The PDK used here is ASAP7 with modified .lib files: the timing, capacitance and power values were changed, while the .lef, .gds and wire RC files are unchanged. All results below are for the modified .lib, and differ from what the original PDK gives.

## src/rtl/half_adder_pkg.sv

```systemverilog
// Shared types and defaults for the half_adder lane bank.
// Optional carry-event counter is enabled by HALF_ADDER_STATS_EN.
package half_adder_pkg;

    localparam int unsigned DEFAULT_WIDTH = 1;
    localparam int unsigned DEFAULT_CNT_W = 16;

    typedef struct packed {
        logic sum;
        logic carry;
    } ha_lane_t;

    // Combine two operand bits into one lane result.
    function automatic ha_lane_t ha_eval(input logic a, input logic b);
        ha_lane_t r;
        r.sum   = a ^ b;
        r.carry = a & b;
        return r;
    endfunction

endpackage

```

## src/rtl/half_adder_ha_cell.sv

```systemverilog
// Combinational 1-bit half adder leaf cell.
// Instantiated per lane by half_adder (see HALF_ADDER_STATS_EN there).
module ha_cell
    import half_adder_pkg::*;
(
    input  logic a,
    input  logic b,
    output logic sum,
    output logic carry
);

    ha_lane_t lane_c;

    assign lane_c = ha_eval(a, b);
    assign sum    = lane_c.sum;
    assign carry  = lane_c.carry;

endmodule

```

## src/rtl/half_adder.sv

```systemverilog
// Registered bank of WIDTH independent half adders with 1-cycle latency.
// Define HALF_ADDER_STATS_EN to build the saturating carry-event counter.
module half_adder
    import half_adder_pkg::*;
#(
    parameter int unsigned WIDTH = DEFAULT_WIDTH,
    parameter int unsigned CNT_W = DEFAULT_CNT_W
) (
    input  logic             clk,
    input  logic             rst,
    input  logic             in_valid,
    input  logic [WIDTH-1:0] a,
    input  logic [WIDTH-1:0] b,
    output logic             out_valid,
    output logic [WIDTH-1:0] sum,
    output logic [WIDTH-1:0] carry,
    output logic             carry_any,
    output logic [CNT_W-1:0] carry_cnt
);

    ha_lane_t         lane_c [WIDTH];
    logic [WIDTH-1:0] sum_c;
    logic [WIDTH-1:0] carry_c;

    // One independent cell per lane; nothing crosses lane boundaries.
    for (genvar i = 0; i < WIDTH; i++) begin : g_lane
        ha_cell u_cell (
            .a     (a[i]),
            .b     (b[i]),
            .sum   (lane_c[i].sum),
            .carry (lane_c[i].carry)
        );
        assign sum_c[i]   = lane_c[i].sum;
        assign carry_c[i] = lane_c[i].carry;
    end

    // Result registers load only on accepted input, so X on idle operands is never captured.
    always_ff @(posedge clk) begin
        if (rst) begin
            out_valid <= 1'b0;
            sum       <= '0;
            carry     <= '0;
            carry_any <= 1'b0;
        end else begin
            out_valid <= in_valid;
            if (in_valid) begin
                sum       <= sum_c;
                carry     <= carry_c;
                carry_any <= |carry_c;
            end
        end
    end

`ifdef HALF_ADDER_STATS_EN
    localparam logic [CNT_W-1:0] CNT_MAX = '1;

    // Saturating count of accepted inputs that produced any carry.
    always_ff @(posedge clk) begin
        if (rst) begin
            carry_cnt <= '0;
        end else if (in_valid && (|carry_c) && (carry_cnt != CNT_MAX)) begin
            carry_cnt <= carry_cnt + CNT_W'(1);
        end
    end
`else
    assign carry_cnt = '0;
`endif

endmodule

```

## config.mk

```make
export PLATFORM = asap7
export DESIGN_NAME = half_adder
export DESIGN_NICKNAME = d
export VERILOG_FILES = /design/src/rtl/half_adder_pkg.sv /design/src/rtl/half_adder_ha_cell.sv /design/src/rtl/half_adder.sv
export SDC_FILE = /design/constraint.sdc
export NUM_CORES = 1
export LEC_CHECK = 0
export BUFFER_PORTS_ARGS = -buffer_cell BUFx4_ASAP7_75t_R
export CAP_MARGIN = 20
export CORE_AREA = 1.2 1.2 5.3 5.5
export CORNER = TC
export CTS_CLUSTER_SIZE = 16
export DETAILED_ROUTE_END_ITERATION = 12
export DIE_AREA = 0 0 6.5 6.7
export PLACE_DENSITY = 0.49
export SYNTH_ARGS = -nofsm -noshare
export SYNTH_HDL_FRONTEND = slang
export SYNTH_SLANG_ARGS = --single-unit
export TC_NLDM_LIB_FILES = /design/modified/asap7sc7p5t_AO_RVT_TT_nldm_211120.lib /design/modified/asap7sc7p5t_INVBUF_RVT_TT_nldm_220122.lib /design/modified/asap7sc7p5t_OA_RVT_TT_nldm_211120.lib /design/modified/asap7sc7p5t_SIMPLE_RVT_TT_nldm_211120.lib /design/modified/asap7sc7p5t_SEQ_RVT_TT_nldm_220123.lib
```

## constraint.sdc

```tcl
# times in ps, capacitances in fF
create_clock -name clk -period 210 [get_ports clk]
set_input_delay 0 -clock clk [delete_from_list [all_inputs] [get_ports clk]]
set_output_delay 0 -clock clk [all_outputs]
set_load 5 [all_outputs]
```

## asap7_excerpts/config.mk

```make
# Excerpt of asap7/config.mk
# A value set with ?= is a default, which the design's own settings replace.
export DONT_USE_CELLS          = *x1p*_ASAP7* *xp*_ASAP7*
export DONT_USE_CELLS          += SDF* ICG*
export PLACE_DENSITY ?= 0.60
export MIN_ROUTING_LAYER       ?= M2
export MIN_CLK_ROUTING_LAYER   ?= M4
export MAX_ROUTING_LAYER       ?= M7
```

## asap7_excerpts/tech.lef

```lef
# Excerpt of asap7/lef/asap7_tech_1x_201209.lef
LAYER M2
  TYPE ROUTING ;
  DIRECTION HORIZONTAL ;
  WIDTH 0.018 ;
  PITCH 0.045 0.036 ;
END M2
LAYER M3
  TYPE ROUTING ;
  DIRECTION VERTICAL ;
  PITCH 0.036 ;
  WIDTH 0.018 ;
END M3
LAYER M4
  TYPE ROUTING ;
  DIRECTION HORIZONTAL ;
  PITCH 0.048 ;
  WIDTH 0.024 ;
END M4
LAYER M5
  TYPE ROUTING ;
  DIRECTION VERTICAL ;
  PITCH 0.048 ;
  WIDTH 0.024 ;
END M5
LAYER M6
  TYPE ROUTING ;
  DIRECTION HORIZONTAL ;
  PITCH 0.064 ;
  WIDTH 0.032 ;
END M6
LAYER M7
  TYPE ROUTING ;
  DIRECTION VERTICAL ;
  PITCH 0.064 ;
  WIDTH 0.032 ;
  TYPE ROUTING ;
  DIRECTION VERTICAL ;
END M7
# Excerpt of asap7/lef/asap7sc7p5t_28_R_1x_220121a.lef
SITE asap7sc7p5t
  CLASS CORE ;
  SIZE 0.054 BY 0.270 ;
END asap7sc7p5t
```

## asap7_excerpts/setRC.tcl

```tcl
# Excerpt of asap7/setRC.tcl
# kohm/um and fF/um, for estimates until the routed wires are extracted.
set_layer_rc -layer M2 -resistance 4.62311E-02 -capacitance 1.84542E-01
set_layer_rc -layer M3 -resistance 3.63251E-02 -capacitance 1.53955E-01
set_layer_rc -layer M4 -resistance 2.03083E-02 -capacitance 1.89434E-01
set_layer_rc -layer M5 -resistance 1.93005E-02 -capacitance 1.71593E-01
set_layer_rc -layer M6 -resistance 1.18619E-02 -capacitance 1.76146E-01
set_layer_rc -layer M7 -resistance 1.25311E-02 -capacitance 1.47030E-01
set_wire_rc -signal -resistance 3.23151E-02 -capacitance 1.73323E-01
set_wire_rc -clock -resistance 5.13971E-02 -capacitance 1.44549E-01
```

## asap7_excerpts/modified/cells.lib

```liberty
/* modified .lib (not the original values) */
/* An excerpt, not the whole library; the values are the modified ones that the flow read. Cells:
   for some kinds of gate, the type with the most instances after synthesis of run 1. Some cells of
   the worst setup path after layout of run 1 are included. Delay tables are given for some arcs of
   that path, cut to the rows and columns near its slews and loads. Further tables are examples,
   with their first few index points only. All files have the units and conditions of the first.
   Other cells, attributes and tables are omitted. */
/* /design/modified/asap7sc7p5t_INVBUF_RVT_TT_nldm_220122.lib (modified) */
library (asap7sc7p5t_INVBUF_RVT_TT_nldm_211120) {
  delay_model : table_lookup;
  capacitive_load_unit (1,ff);
  leakage_power_unit : "1pW";
  time_unit : "1ps";
  voltage_unit : "1V";
  nom_voltage : 0.7;
  lu_table_template (delay_template_7x7_x1) {
    variable_1 : input_net_transition;
    variable_2 : total_output_net_capacitance;
  }
  power_lut_template (power_template_7x7_x1) {
    variable_1 : input_transition_time;
    variable_2 : total_output_net_capacitance;
  }
  cell (BUFx2_ASAP7_75t_R) {
    area : 0.0729;
    leakage_power () {
      value : 156.89;
    }
    pin (Y) {
      direction : output;
      function : "A";
      internal_power () {
        related_pin : "A";
        rise_power (power_template_7x7_x1) {
          index_1 ("5, 10, 20");
          index_2 ("1.44, 2.88");
          values ( \
            "0.177269, 0.185746", \
            "0.173551, 0.181324", \
            "0.165812, 0.170775" \
          );
        }
      }
    }
    pin (A) {
      direction : input;
      capacitance : 0.443452;
    }
  }
  cell (BUFx4_ASAP7_75t_R) {
    area : 0.10206;
    pin (Y) {
      direction : output;
      function : "A";
      timing () {
        related_pin : "A";
        timing_sense : positive_unate;
        timing_type : combinational;
        cell_rise (delay_template_7x7_x1) {
          index_1 ("20, 40");
          index_2 ("2.88, 5.76");
          values ( \
            "22.0226, 24.9169", \
            "27.0641, 29.9587" \
          );
        }
      }
    }
    pin (A) {
      direction : input;
      capacitance : 0.447163;
    }
  }
  cell (INVx1_ASAP7_75t_R) {
    area : 0.04374;
    leakage_power () {
      value : 97.2017;
    }
    pin (Y) {
      direction : output;
      function : "!A";
      timing () {
        related_pin : "A";
        timing_sense : negative_unate;
        timing_type : combinational;
        cell_rise (delay_template_7x7_x1) {
          index_1 ("10, 20, 40");
          index_2 ("0.72, 1.44, 2.88");
          values ( \
            "10.6132, 14.1714, 21.1217", \
            "14.1437, 18.6277, 25.8208", \
            "19.1417, 25.2523, 34.448" \
          );
        }
      }
      internal_power () {
        related_pin : "A";
        rise_power (power_template_7x7_x1) {
          index_1 ("5, 10, 20");
          index_2 ("0.72, 1.44, 2.88");
          values ( \
            "0.116713, 0.119767, 0.12183", \
            "0.111588, 0.114468, 0.115351", \
            "0.10979, 0.111612, 0.115232" \
          );
        }
      }
    }
    pin (A) {
      direction : input;
      capacitance : 0.539337;
    }
  }
}
/* /design/modified/asap7sc7p5t_OA_RVT_TT_nldm_211120.lib (modified) */
library (asap7sc7p5t_OA_RVT_TT_nldm_211120) {
  lu_table_template (delay_template_7x7_x1) {
    variable_1 : input_net_transition;
    variable_2 : total_output_net_capacitance;
  }
  cell (OA211x2_ASAP7_75t_R) {
    area : 0.11664;
    leakage_power () {
      value : 199.642;
    }
    pin (Y) {
      direction : output;
      function : "(A1 * B * C) + (A2 * B * C)";
      timing () {
        related_pin : "A1";
        timing_sense : positive_unate;
        timing_type : combinational;
        cell_rise (delay_template_7x7_x1) {
          index_1 ("5, 10");
          index_2 ("1.44, 2.88, 5.76");
          values ( \
            "21.0999, 24.4578, 30.0642", \
            "22.23, 25.5921, 31.1919" \
          );
        }
      }
    }
    pin (A1) {
      direction : input;
      capacitance : 0.453926;
    }
    pin (A2) {
      direction : input;
      capacitance : 0.480724;
    }
    pin (B) {
      direction : input;
      capacitance : 0.366245;
    }
    pin (C) {
      direction : input;
      capacitance : 0.376142;
    }
  }
}
/* /design/modified/asap7sc7p5t_SIMPLE_RVT_TT_nldm_211120.lib (modified) */
library (asap7sc7p5t_SIMPLE_RVT_TT_nldm_211120) {
  lu_table_template (delay_template_7x7_x1) {
    variable_1 : input_net_transition;
    variable_2 : total_output_net_capacitance;
  }
  cell (AND2x2_ASAP7_75t_R) {
    area : 0.08748;
    leakage_power () {
      value : 205.207;
    }
    pin (Y) {
      direction : output;
      function : "(A * B)";
      timing () {
        related_pin : "A";
        timing_sense : positive_unate;
        timing_type : combinational;
        cell_rise (delay_template_7x7_x1) {
          index_1 ("5, 10, 20");
          index_2 ("1.44, 2.88");
          values ( \
            "19.8178, 23.4722", \
            "21.0531, 24.6965", \
            "23.4076, 27.0447" \
          );
        }
      }
    }
    pin (A) {
      direction : input;
      capacitance : 0.526825;
    }
    pin (B) {
      direction : input;
      capacitance : 0.573691;
    }
  }
  cell (NAND2x1_ASAP7_75t_R) {
    area : 0.08748;
    leakage_power () {
      value : 113.132;
    }
    pin (Y) {
      direction : output;
      function : "(!A) + (!B)";
      timing () {
        related_pin : "A";
        timing_sense : negative_unate;
        timing_type : combinational;
        cell_rise (delay_template_7x7_x1) {
          index_1 ("5, 10, 20");
          index_2 ("0.72, 1.44, 2.88");
          values ( \
            "9.44316, 12.1406, 17.4017", \
            "11.0042, 13.7901, 19.0337", \
            "14.3331, 17.0666, 22.3752" \
          );
        }
      }
    }
    pin (A) {
      direction : input;
      capacitance : 0.762441;
    }
    pin (B) {
      direction : input;
      capacitance : 0.762555;
    }
  }
  cell (NOR2x1_ASAP7_75t_R) {
    area : 0.08748;
    leakage_power () {
      value : 139.507;
    }
    pin (Y) {
      direction : output;
      function : "(!A * !B)";
      timing () {
        related_pin : "A";
        timing_sense : negative_unate;
        timing_type : combinational;
        cell_rise (delay_template_7x7_x1) {
          index_1 ("5, 10, 20");
          index_2 ("0.72, 1.44, 2.88");
          values ( \
            "7.97669, 10.388, 15.1384", \
            "9.26898, 11.6994, 16.4744", \
            "11.3208, 14.0251, 18.8258" \
          );
        }
      }
    }
    pin (A) {
      direction : input;
      capacitance : 0.901224;
    }
    pin (B) {
      direction : input;
      capacitance : 0.915462;
    }
  }
  cell (TIELOx1_ASAP7_75t_R) {
    area : 0.04374;
    leakage_power () {
      value : 2.35094;
    }
    pin (L) {
      direction : output;
      function : "0";
    }
  }
  cell (XNOR2x1_ASAP7_75t_R) {
    area : 0.17496;
    leakage_power () {
      value : 260.23;
    }
    pin (Y) {
      direction : output;
      function : "(A * B) + (!A * !B)";
      timing () {
        related_pin : "A";
        timing_sense : positive_unate;
        timing_type : combinational;
        when : "B";
        cell_rise (delay_template_7x7_x1) {
          index_1 ("5, 10");
          index_2 ("0.72, 1.44, 2.88");
          values ( \
            "20.3945, 22.6936, 26.3622", \
            "21.9134, 24.1114, 27.8643" \
          );
        }
      }
    }
    pin (A) {
      direction : input;
      capacitance : 1.76269;
    }
    pin (B) {
      direction : input;
      capacitance : 1.75897;
    }
  }
}
/* /design/modified/asap7sc7p5t_SEQ_RVT_TT_nldm_220123.lib (modified) */
library (asap7sc7p5t_SEQ_RVT_TT_nldm_220123) {
  lu_table_template (delay_template_7x7) {
    variable_1 : input_net_transition;
    variable_2 : total_output_net_capacitance;
  }
  power_lut_template (passive_power_template_7x1) {
    variable_1 : input_transition_time;
  }
  cell (DFFHQNx1_ASAP7_75t_R) {
    area : 0.2916;
    leakage_power () {
      value : 360.687;
    }
    pin (QN) {
      direction : output;
      function : "IQN";
      timing () {
        related_pin : "CLK";
        timing_sense : non_unate;
        timing_type : rising_edge;
        cell_fall (delay_template_7x7) {
          index_1 ("5, 10, 20");
          index_2 ("1.44, 2.88, 5.76");
          values ( \
            "54.1731, 63.071, 76.3672", \
            "56.0322, 64.9309, 78.2275", \
            "59.5342, 68.4311, 81.731" \
          );
        }
      }
    }
    pin (CLK) {
      direction : input;
      capacitance : 0.389284;
      internal_power () {
        when : "(!D * !QN)";
        fall_power (passive_power_template_7x1) {
          index_1 ("5, 10");
          values ( \
            "0.671389, 0.667374" \
          );
        }
      }
    }
    pin (D) {
      direction : input;
      capacitance : 0.458234;
    }
    ff (IQN,IQNN) {
      clocked_on : "CLK";
      next_state : "!D";
    }
  }
}
```

The following results are with the modified .lib, not the original.
# Use of the excerpt's cells after synthesis of run 1
# synth_cell_usage
cell	n	area_um2
BUFx2	17	1.239
INVx1	4	0.175
DFFHQNx1	3	0.875
XNOR2x1	1	0.175
OA211x2	1	0.117
AND2x2	1	0.087
NAND2x1	1	0.087
NOR2x1	1	0.087
TIELOx1	1	0.044
types not in the excerpt (3)	3	0.335
total	33	3.222

# Worst setup path after layout of run 1, arc by arc
# Extracted parasitics: loads include the wires, and delays are computed at the effective capacitance, not at the whole load.
# layout_launch
path_type	register to output
launch_clk_at_ps	24.3
# layout_path_arcs
cell	pins	edges	input_wire_delay_ps	input_slew_ps	load_fF	arc_delay_ps	out_arrival_ps
DFFHQNx1	CLK -> QN	rise -> fall	0.0	6.5	1.79	56.8	81.1
INVx1	A -> Y	fall -> rise	0.1	29.9	0.97	18.4	99.6
BUFx4	A -> Y	rise -> rise	0.1	20.4	5.14	24.1	123.7
# layout_path_end
arrival_ps	124.4
required_time_ps	210.0
path_slack_ps	85.6

The following results are with the modified .lib, not the original.
==> results.cfg, run 1 <==
[floorplanning]
start_util_pct = 19.6
die_area_sq_um = 43.6
fp-row-count = 15
core-area_sq_um = 16.4
die_height_um = 6.70
ioPinCount = 25
fp.dieW_um = 6.50

[synthesis]
yosys.area.top_type_share_pct = 38.5
synth_top_cell_by_area = BUFx2
synth.area.top_cells = BUFx2, DFFHQNx1, INVx1
synth_cell_types = 12
ys_seq_area_share_pct = 27.1
syn_inst = 33
syn-cell-area_sq_um = 3.22
ys_warn_count = 1
syn_area_per_cell_sq_um = 0.0976
ys_ff_latch = 3

[setup_path]
worstPathRequired_ps = 210
r2r_cells = 2
crit_type = reg -> out
r2r-start = sum
cp_max_fo = 2
arrival_ps = 124
reg2reg_slack_ps = 111
crit_path_end_kind = output pin
r2r-end = sum
start_kind = flip-flop

[place]
dp_slack_ps = 108
post-dp-hpwl_um = 54.2
io_buffers = 8
place_area_sq_um = 4.18
place.gp.congestion = 0.450

[drt]
drc = 0
vias = 207
drt_pass1_iterations = 1
ant_nets = 0
drtIter0Drc = 0
wl_per_cell_um = 0.833
drt_wl_total_um = 60
viasPerCell = 2.88

[power_and_ir_drop]
finalPower_uw = 68.2
pwr-share-clk_pct = 39.2
p_per_area_nw_per_um2 = 15200
power_frac_comb_pct = 29.1
worst_ir_drop_vdd_mv = 2.23
pwr-share-seq_pct = 31.7
power.leakage_uw = 0.00384
p_switching_uw = 21.7
p_int_uw = 46.4
swShare_pct = 31.9

[timing]
fin_crit_sh_pct = 59.3
fin_worst_skew_ps = 0
period_minus_slack_ps = 124
tns_ps = 0
tightest_slew_ps = 29.9
fmax_mhz = 8040
rsz0062_at_grt = false
drv_slew = 0
slew_headroom_pct = 90.6
setup_slack_ps = 85.6
setup_violations = 0
hold_viol_final = 0

[finish]
areaGrowthSynthToFinish_pct = 38.9
multiInputGateArea_sq_um = 0.744
fin_util_pct = 27.3
seqCellArea_sq_um = 0.875
fin_area_sq_um = 4.48
fillers = 100
drive_above_1_share_pct = 35.7
num_antenna_cells = 0
fin_nets = 48

[clock_tree]
postCtsHoldBufs = 0
cts_buffers = 3
clock-sinks = 3
cts_tree = done
cts_resized = 0
cts_buffer_depth = 2
clock_latency_ps = 24
cts_setup_buffers = 0
cts_root_buf = BUFx2
h-tree-depth = 1
clk_pin_slew_worst_paths_ps = 7

[global_route]
track_usage_pct = 2.00
first_global_vias = 236
grt.overflow.total = 0
grt_start_max_net_pins = 6
grt_pass1_wl_um = 90

[worst_hold_path]
hold_path_class = in -> reg
min-delay-start = rst
min_path_cells = 3
min_to = carry

[flow_run]
maxCapViolCount = 0

[outcome]
status = complete, no violations
Yosys cell counts:
cell type,instances
XNOR2x1,1
OA211x2,1
NOR2x1,1
INVx1,4
AND3x1,1
BUFx2,17
DFFHQNx1,3
TIELOx1,1
AND2x2,1
OA21x2,1
BUFx6f,1
NAND2x1,1
through the flow:
stage | hold WS (ps) | cells
6_report | 1.84 | 72
5_1_grt | 1.03 | 72
4_1_cts | 1.52 | 72
3_5_place_dp | 28.4 | 68
3_3_place_gp | 28.2 | 68
2_1_floorplan | 6.30 | 48
cells in the final DEF, fill, tap and decap left out, drive strengths merged:
cell type	n
TIELO	16
BUF	12
INV	4
DFFHQN	3
NOR2	1
AND3	1
OA21	1
AND2	1
XNOR2	1
NAND2	1
OA211	1
registers in the layout, indices dropped and copies added, names as in the netlist:
| signal | count |
|---|---|
| out_valid | 1 |
| sum | 1 |
| carry | 1 |
final cells by class:
| class | instances | share of cell area, % |
|---|---|---|
| Inverter | 4 | 3.91 |
| Tap cell | 30 | 19.5 |
| Timing Repair Buffer | 8 | 18.2 |
| Clock buffer | 4 | 6.51 |
| Sequential cell | 3 | 19.5 |
| Tie cell | 16 | 15.6 |
| Multi-Input combinational cell | 7 | 16.6 |
power groups by stage:
stage                     clock network, uW  logic, uW  registers (uW)
after floorplan                           0       21.1            21.8
after global placement                    0       19.7            21.9
after detailed placement                  0       19.7            21.9
after CTS                              27.4       19.7            21.6
after global routing                   29.0       20.8            21.6
final                                  26.7       19.9            21.6
layer usage:
metal	vias up	track usage [%]	wire (um)
M1	80	-	-
M2	84	2.73	20
M3	28	1.68	10
M4	15	1.65	11
M5	0	4.73	17
M6	0	0	0
M7	-	0	0
critical path, stage by stage, from the launching register on:
cell and delay [ps]:
DFFHQNx1 57, INVx1 18, BUFx4 24
worst max-delay path by stage:
stage                     slack, ps  cells past startpoint  start         to
after global placement          108                      2    sum        sum
after CTS                        85                      2  carry  carry_any
final                            86                      2  carry  carry_any
after global routing             80                      2  carry  carry_any
after detailed placement        108                      2    sum        sum
after floorplan                  75                      3    sum        sum
cells by family (layout without fill, tap and decap cells):
| family | Yosys count | in the layout | synth area share (%) |
|---|---|---|---|
| other | 1 | 16 | 1.36 |
| AOI/OAI and AO/OA | 2 | 2 | 6.79 |
| buffers and inverters | 22 | 16 | 48.4 |
| DFF | 3 | 3 | 27.1 |
| xor gates and xnor gates | 1 | 1 | 5.43 |
| and+or+nand+nor | 4 | 4 | 10.9 |
No activity file was read; power rests on OpenSTA's default activity.
==> inputs of run 2 (changes only) <==
- clock period: 210 -> 119 ps (I/O delays scaled with it)
The following results are with the modified .lib, not the original.
==> run 2 against run 1 <==
Against the previous run:
- sequential cell count unchanged
- power rose by 79%
- clock skew unchanged
- sequential share of layout area fell by 0.50 points
- clock power is 79% higher
- cell count rose by 1.4%
- sequential power rose by 77%
- via count unchanged
- largest cell class is now buffers
- largest power group unchanged
- highest routed layer unchanged
==> results.cfg, run 2 (same netlist as run 1, synthesis figures left out) <==
[outcome]
status = complete, no violations

[place]
io_buffers = 8
place.gp.congestion = 0.451
place_area_sq_um = 4.21
dp_slack_ps = 17.1
post-dp-hpwl_um = 54.7

[finish]
fillers = 105
fin_area_sq_um = 4.59
layout_common_cells = TIELOx1, BUFx4, BUFx2
fin_util_pct = 28.0
multiInputGateArea_sq_um = 0.744
seqCellArea_sq_um = 0.875
drive_above_1_share_pct = 41.9
areaGrowthSynthToFinish_pct = 42.5
top_regs = carry (1), out_valid (1), sum (1)
num_antenna_cells = 0
layout_commonest_cell = TIELOx1
fin_nets = 49

[clock_tree]
clock-sinks = 3
cts_resized = 0
cts_root_buf = BUFx2
cts_buffers = 3
clock_latency_ps = 24
h-tree-depth = 1
cts_buffer_depth = 2
clk_pin_slew_worst_paths_ps = 7
cts_tree = done

[setup_path]
worstPathRequired_ps = 119
arrival_ps = 118
start_kind = flip-flop
r2r-start = carry
crit_path_end_kind = output pin
crit_type = reg -> out
worstSetupStartpoint = carry
cp_max_fo = 2

[floorplanning]
fp.dieW_um = 6.50
die_height_um = 6.70
fp-row-count = 15
ioPinCount = 25
core-area_sq_um = 16.4
die_area_sq_um = 43.6
start_util_pct = 19.6

[timing]
period_minus_slack_ps = 118
tightest_slew_ps = 28.2
fin_crit_sh_pct = 98.8
fin_worst_skew_ps = 0
hold_viol_final = 0
rsz0062_at_grt = true
whs_ps = 1.40
fmax_mhz = 8500
setup_slack_ps = 1.40
drv_slew = 0
setup_violations = 0
slew_headroom_pct = 91.2

[drt]
ant_nets = 0
drt_wl_total_um = 60
wl_per_cell_um = 0.822
drc = 0
drt-m2-wl_um = 18
wl_m3_um = 11
drt_pass1_iterations = 1
drtIter0Drc = 0
vias = 207
route.m4.wl_um = 11
routed.top_layer = M5
viasPerCell = 2.84

[power_and_ir_drop]
power.leakage_uw = 0.00419
p_per_area_nw_per_um2 = 26500
worst_ir_drop_vdd_mv = 4.01

[global_route]
grt_start_max_net_pins = 6
grt_pass1_wl_um = 88
grt.overflow.total = 0
track_usage_pct = 1.98
first_global_vias = 236

[flow_run]
maxCapViolCount = 0

[worst_hold_path]
hold_path_class = in -> reg
min-delay-start = in_valid
-- run 2: cell types whose count changed in the layout (fill, tap and decap cells not counted), sizes merged --
cell and delta:
BUF +1
-- run 2: critical path, stage by stage (launching register included) --
cell      delay, ps
DFFHQNx1         57
INVx2            12
BUFx4            24
-- run 2: worst paths after layout --
path | to | depth (start not counted) | slack [ps]
worst max-delay path | carry_any | 2 | 1
worst min-delay path | out_valid | 2 | 1
worst max register to register | carry | 3 | 9
worst min register to register | sum | 2 | 74
-- run 2: layout make-up --
| class | count | share of cell area (%) |
|---|---|---|
| sequential | 3 | 19.0 |
| multi-input combinational | 7 | 16.2 |
| clock buffer | 4 | 6.35 |
| inverter | 4 | 4.44 |
| tap | 30 | 19.0 |
| tie | 16 | 15.2 |
| timing repair buffer | 9 | 19.7 |
-- run 2: routing by layer --
layer / vias up / GRT usage (%)
M5: 0 / 5.04
M2: 85 / 2.82
M7: - / 0
M6: 0 / 0
M1: 81 / -
M4: 14 / 1.26
M3: 27 / 1.60
-- run 2: timing repair --
action,4_1_cts,5_1_grt
hold buffers,0,0
setup buffers,1,0
cloned,0,0
pin swaps,0,0
setup endpoints to repair,2,2
-- run 2: report_power, final --
group,leakage [uW],switching (uW),total (uW),internal [uW]
logic,0.00281,25.1,35.8,10.6
registers,0.00106,0.682,38.2,37.5
clock network,0.000314,13.6,47.8,34.3
total,0.00419,39.4,122,82.5
-- run 2: through the flow --
| step | TNS [ps] | power (uW) | instances |
|---|---|---|---|
| after CTS | 0 | 122 | 73 |
| after global routing | -6.38 | 126 | 73 |
| after global placement | 0 | 73.7 | 68 |
| after detailed placement | 0 | 73.7 | 68 |
| final | 0 | 122 | 73 |
| after floorplan | -3.51 | 76.0 | 48 |
==> inputs of run 3 (changes only) <==
- CELL_PAD_IN_SITES_DETAIL_PLACEMENT: default -> 1
- CELL_PAD_IN_SITES_GLOBAL_PLACEMENT: default -> 2
- CORE_AREA: 1.2 1.2 5.3 5.5 -> 1.2 1.2 5.8 6
- DIE_AREA: 0 0 6.5 6.7 -> 0 0 7 7.2
- PLACE_DENSITY: 0.49 -> 0.71
- SKIP_LAST_GASP: default -> 1
The following results are with the modified .lib, not the original.
==> run 3 against run 2 <==
Against the previous run:
- register-to-register slack hardly changed
- cell count is 6.8% higher
- sequential cell count stayed put
- largest cell class unchanged
- largest power group unchanged
- highest routed layer unchanged
==> results.cfg, run 3 (same netlist as run 1, synthesis figures left out) <==
[global_route]
track_usage_pct = 1.67
grt_start_max_net_pins = 6
grt.overflow.total = 0
first_global_vias = 221
grt_pass1_wl_um = 90

[setup_path]
start_kind = flip-flop
critPathMaxStageDelay_ps = 56
cp_max_fo = 2
worstSetupStartpoint = carry
r2r-start = sum
cp_slowest_cell = DFFHQNx1
worstPathRequired_ps = 119
crit_path_end_kind = output pin
crit_path_cell_trace = INVx2 > BUFx6f
crit_type = reg -> out
arrival_ps = 115

[clock_tree]
clock-sinks = 3
cts_root_buf = BUFx2
clock_latency_ps = 24
cts_buffer_depth = 2
h-tree-depth = 1
clk_pin_slew_worst_paths_ps = 6
cts_buffers = 3
cts_tree = done

[timing]
fin_worst_skew_ps = 0
tns_ps = 0
rsz0062_at_grt = true
fin_crit_sh_pct = 96.4
drv_slew = 0
period_minus_slack_ps = 115
fmax_mhz = 8720
slew_headroom_pct = 91.2
tightest_slew_ps = 28.1
setup_violations = 0
hold_viol_final = 0

[floorplanning]
fp-row-count = 17
die_area_sq_um = 50.4
die_height_um = 7.20
start_util_pct = 15.5
ioPinCount = 25
core-area_sq_um = 20.8
fp.dieW_um = 7

[outcome]
status = complete, no violations

[place]
place_inst = 72
io_buffers = 8
post-dp-hpwl_um = 58.5
place.gp.congestion = 0.451
place_area_sq_um = 4.33

[finish]
top_regs = carry (1), out_valid (1), sum (1)
areaGrowthSynthToFinish_pct = 51.6
num_antenna_cells = 0
fin_cells = 78
fin_nets = 50
layout_commonest_cell = TIELOx1
fillers = 128
fin_area_sq_um = 4.88
drive_above_1_share_pct = 43.2
layout_common_cells = TIELOx1, BUFx4, BUFx2

[flow_run]
maxCapViolCount = 0

[power_and_ir_drop]
p_per_area_nw_per_um2 = 25200
worst_ir_drop_vdd_mv = 4.36
finalPower_uw = 123
power.leakage_uw = 0.00467

[drt]
viasPerCell = 2.69
drt_pass1_iterations = 1
vias = 210
drt_wl_total_um = 62
ant_nets = 0
drc = 0
wl_per_cell_um = 0.795
drtIter0Drc = 0

[worst_hold_path]
hold_path_class = in -> reg
min-delay-start = rst
run 3: path summary, 6_finish.rpt:
check                             end  slack, ps  cells after the start
worst min-delay path            carry          2                      3
worst max-delay path            carry          4                      2
worst min register to register  carry         82                      3
worst max register to register    sum          9                      3
run 3: report_power, final:
| group | total, uW | internal (uW) | switching [uW] |
|---|---|---|---|
| logic | 37.6 | 12.1 | 25.5 |
| clock network | 47.2 | 34.3 | 13.0 |
| registers | 38.2 | 37.6 | 0.684 |
| total | 123 | 83.9 | 39.1 |
run 3: through the flow:
stage	util [%]	hold slack [ps]	worst slack, ps
after floorplan	-	6.30	-3.51
after global placement	20.8	27.9	17.0
after detailed placement	20.8	28.3	16.0
after CTS	22.6	1.45	0.895
after global routing	23.5	0.681	-1.50
final	23.5	1.70	4.28
run 3: layout make-up:
| cell class | instances | area [sq um] | area share, % |
|---|---|---|---|
| Clock buffer | 4 | 0.292 | 5.97 |
| Inverter | 4 | 0.204 | 4.18 |
| Multi-Input combinational cell | 7 | 0.744 | 15.2 |
| Sequential cell | 3 | 0.875 | 17.9 |
| Tap cell | 34 | 0.991 | 20.3 |
| Tie cell | 16 | 0.700 | 14.3 |
| Timing Repair Buffer | 10 | 1.08 | 22.1 |
run 3: layer usage:
layer / track usage [%] / wire length (um)
M2: 2.74 / 23
M3: 1.22 / 12
M4: 1.72 / 13
M5: 3.29 / 13
M6: 0 / 0
M7: 0 / 0
run 3: worst max-delay path, delay by kind of cell, from the launching register on:
kind	cells	cell delay (ps)
flip-flops	1	56
buffers and inverters	2	34
run 3: what timing repair did:
| action | in CTS | in global routing |
|---|---|---|
| hold buffers | 0 | 0 |
| setup buffers | 1 | 1 |
| endpoints found under the setup margin | 2 | 3 |
| gates resized for setup | 0 | 4 |
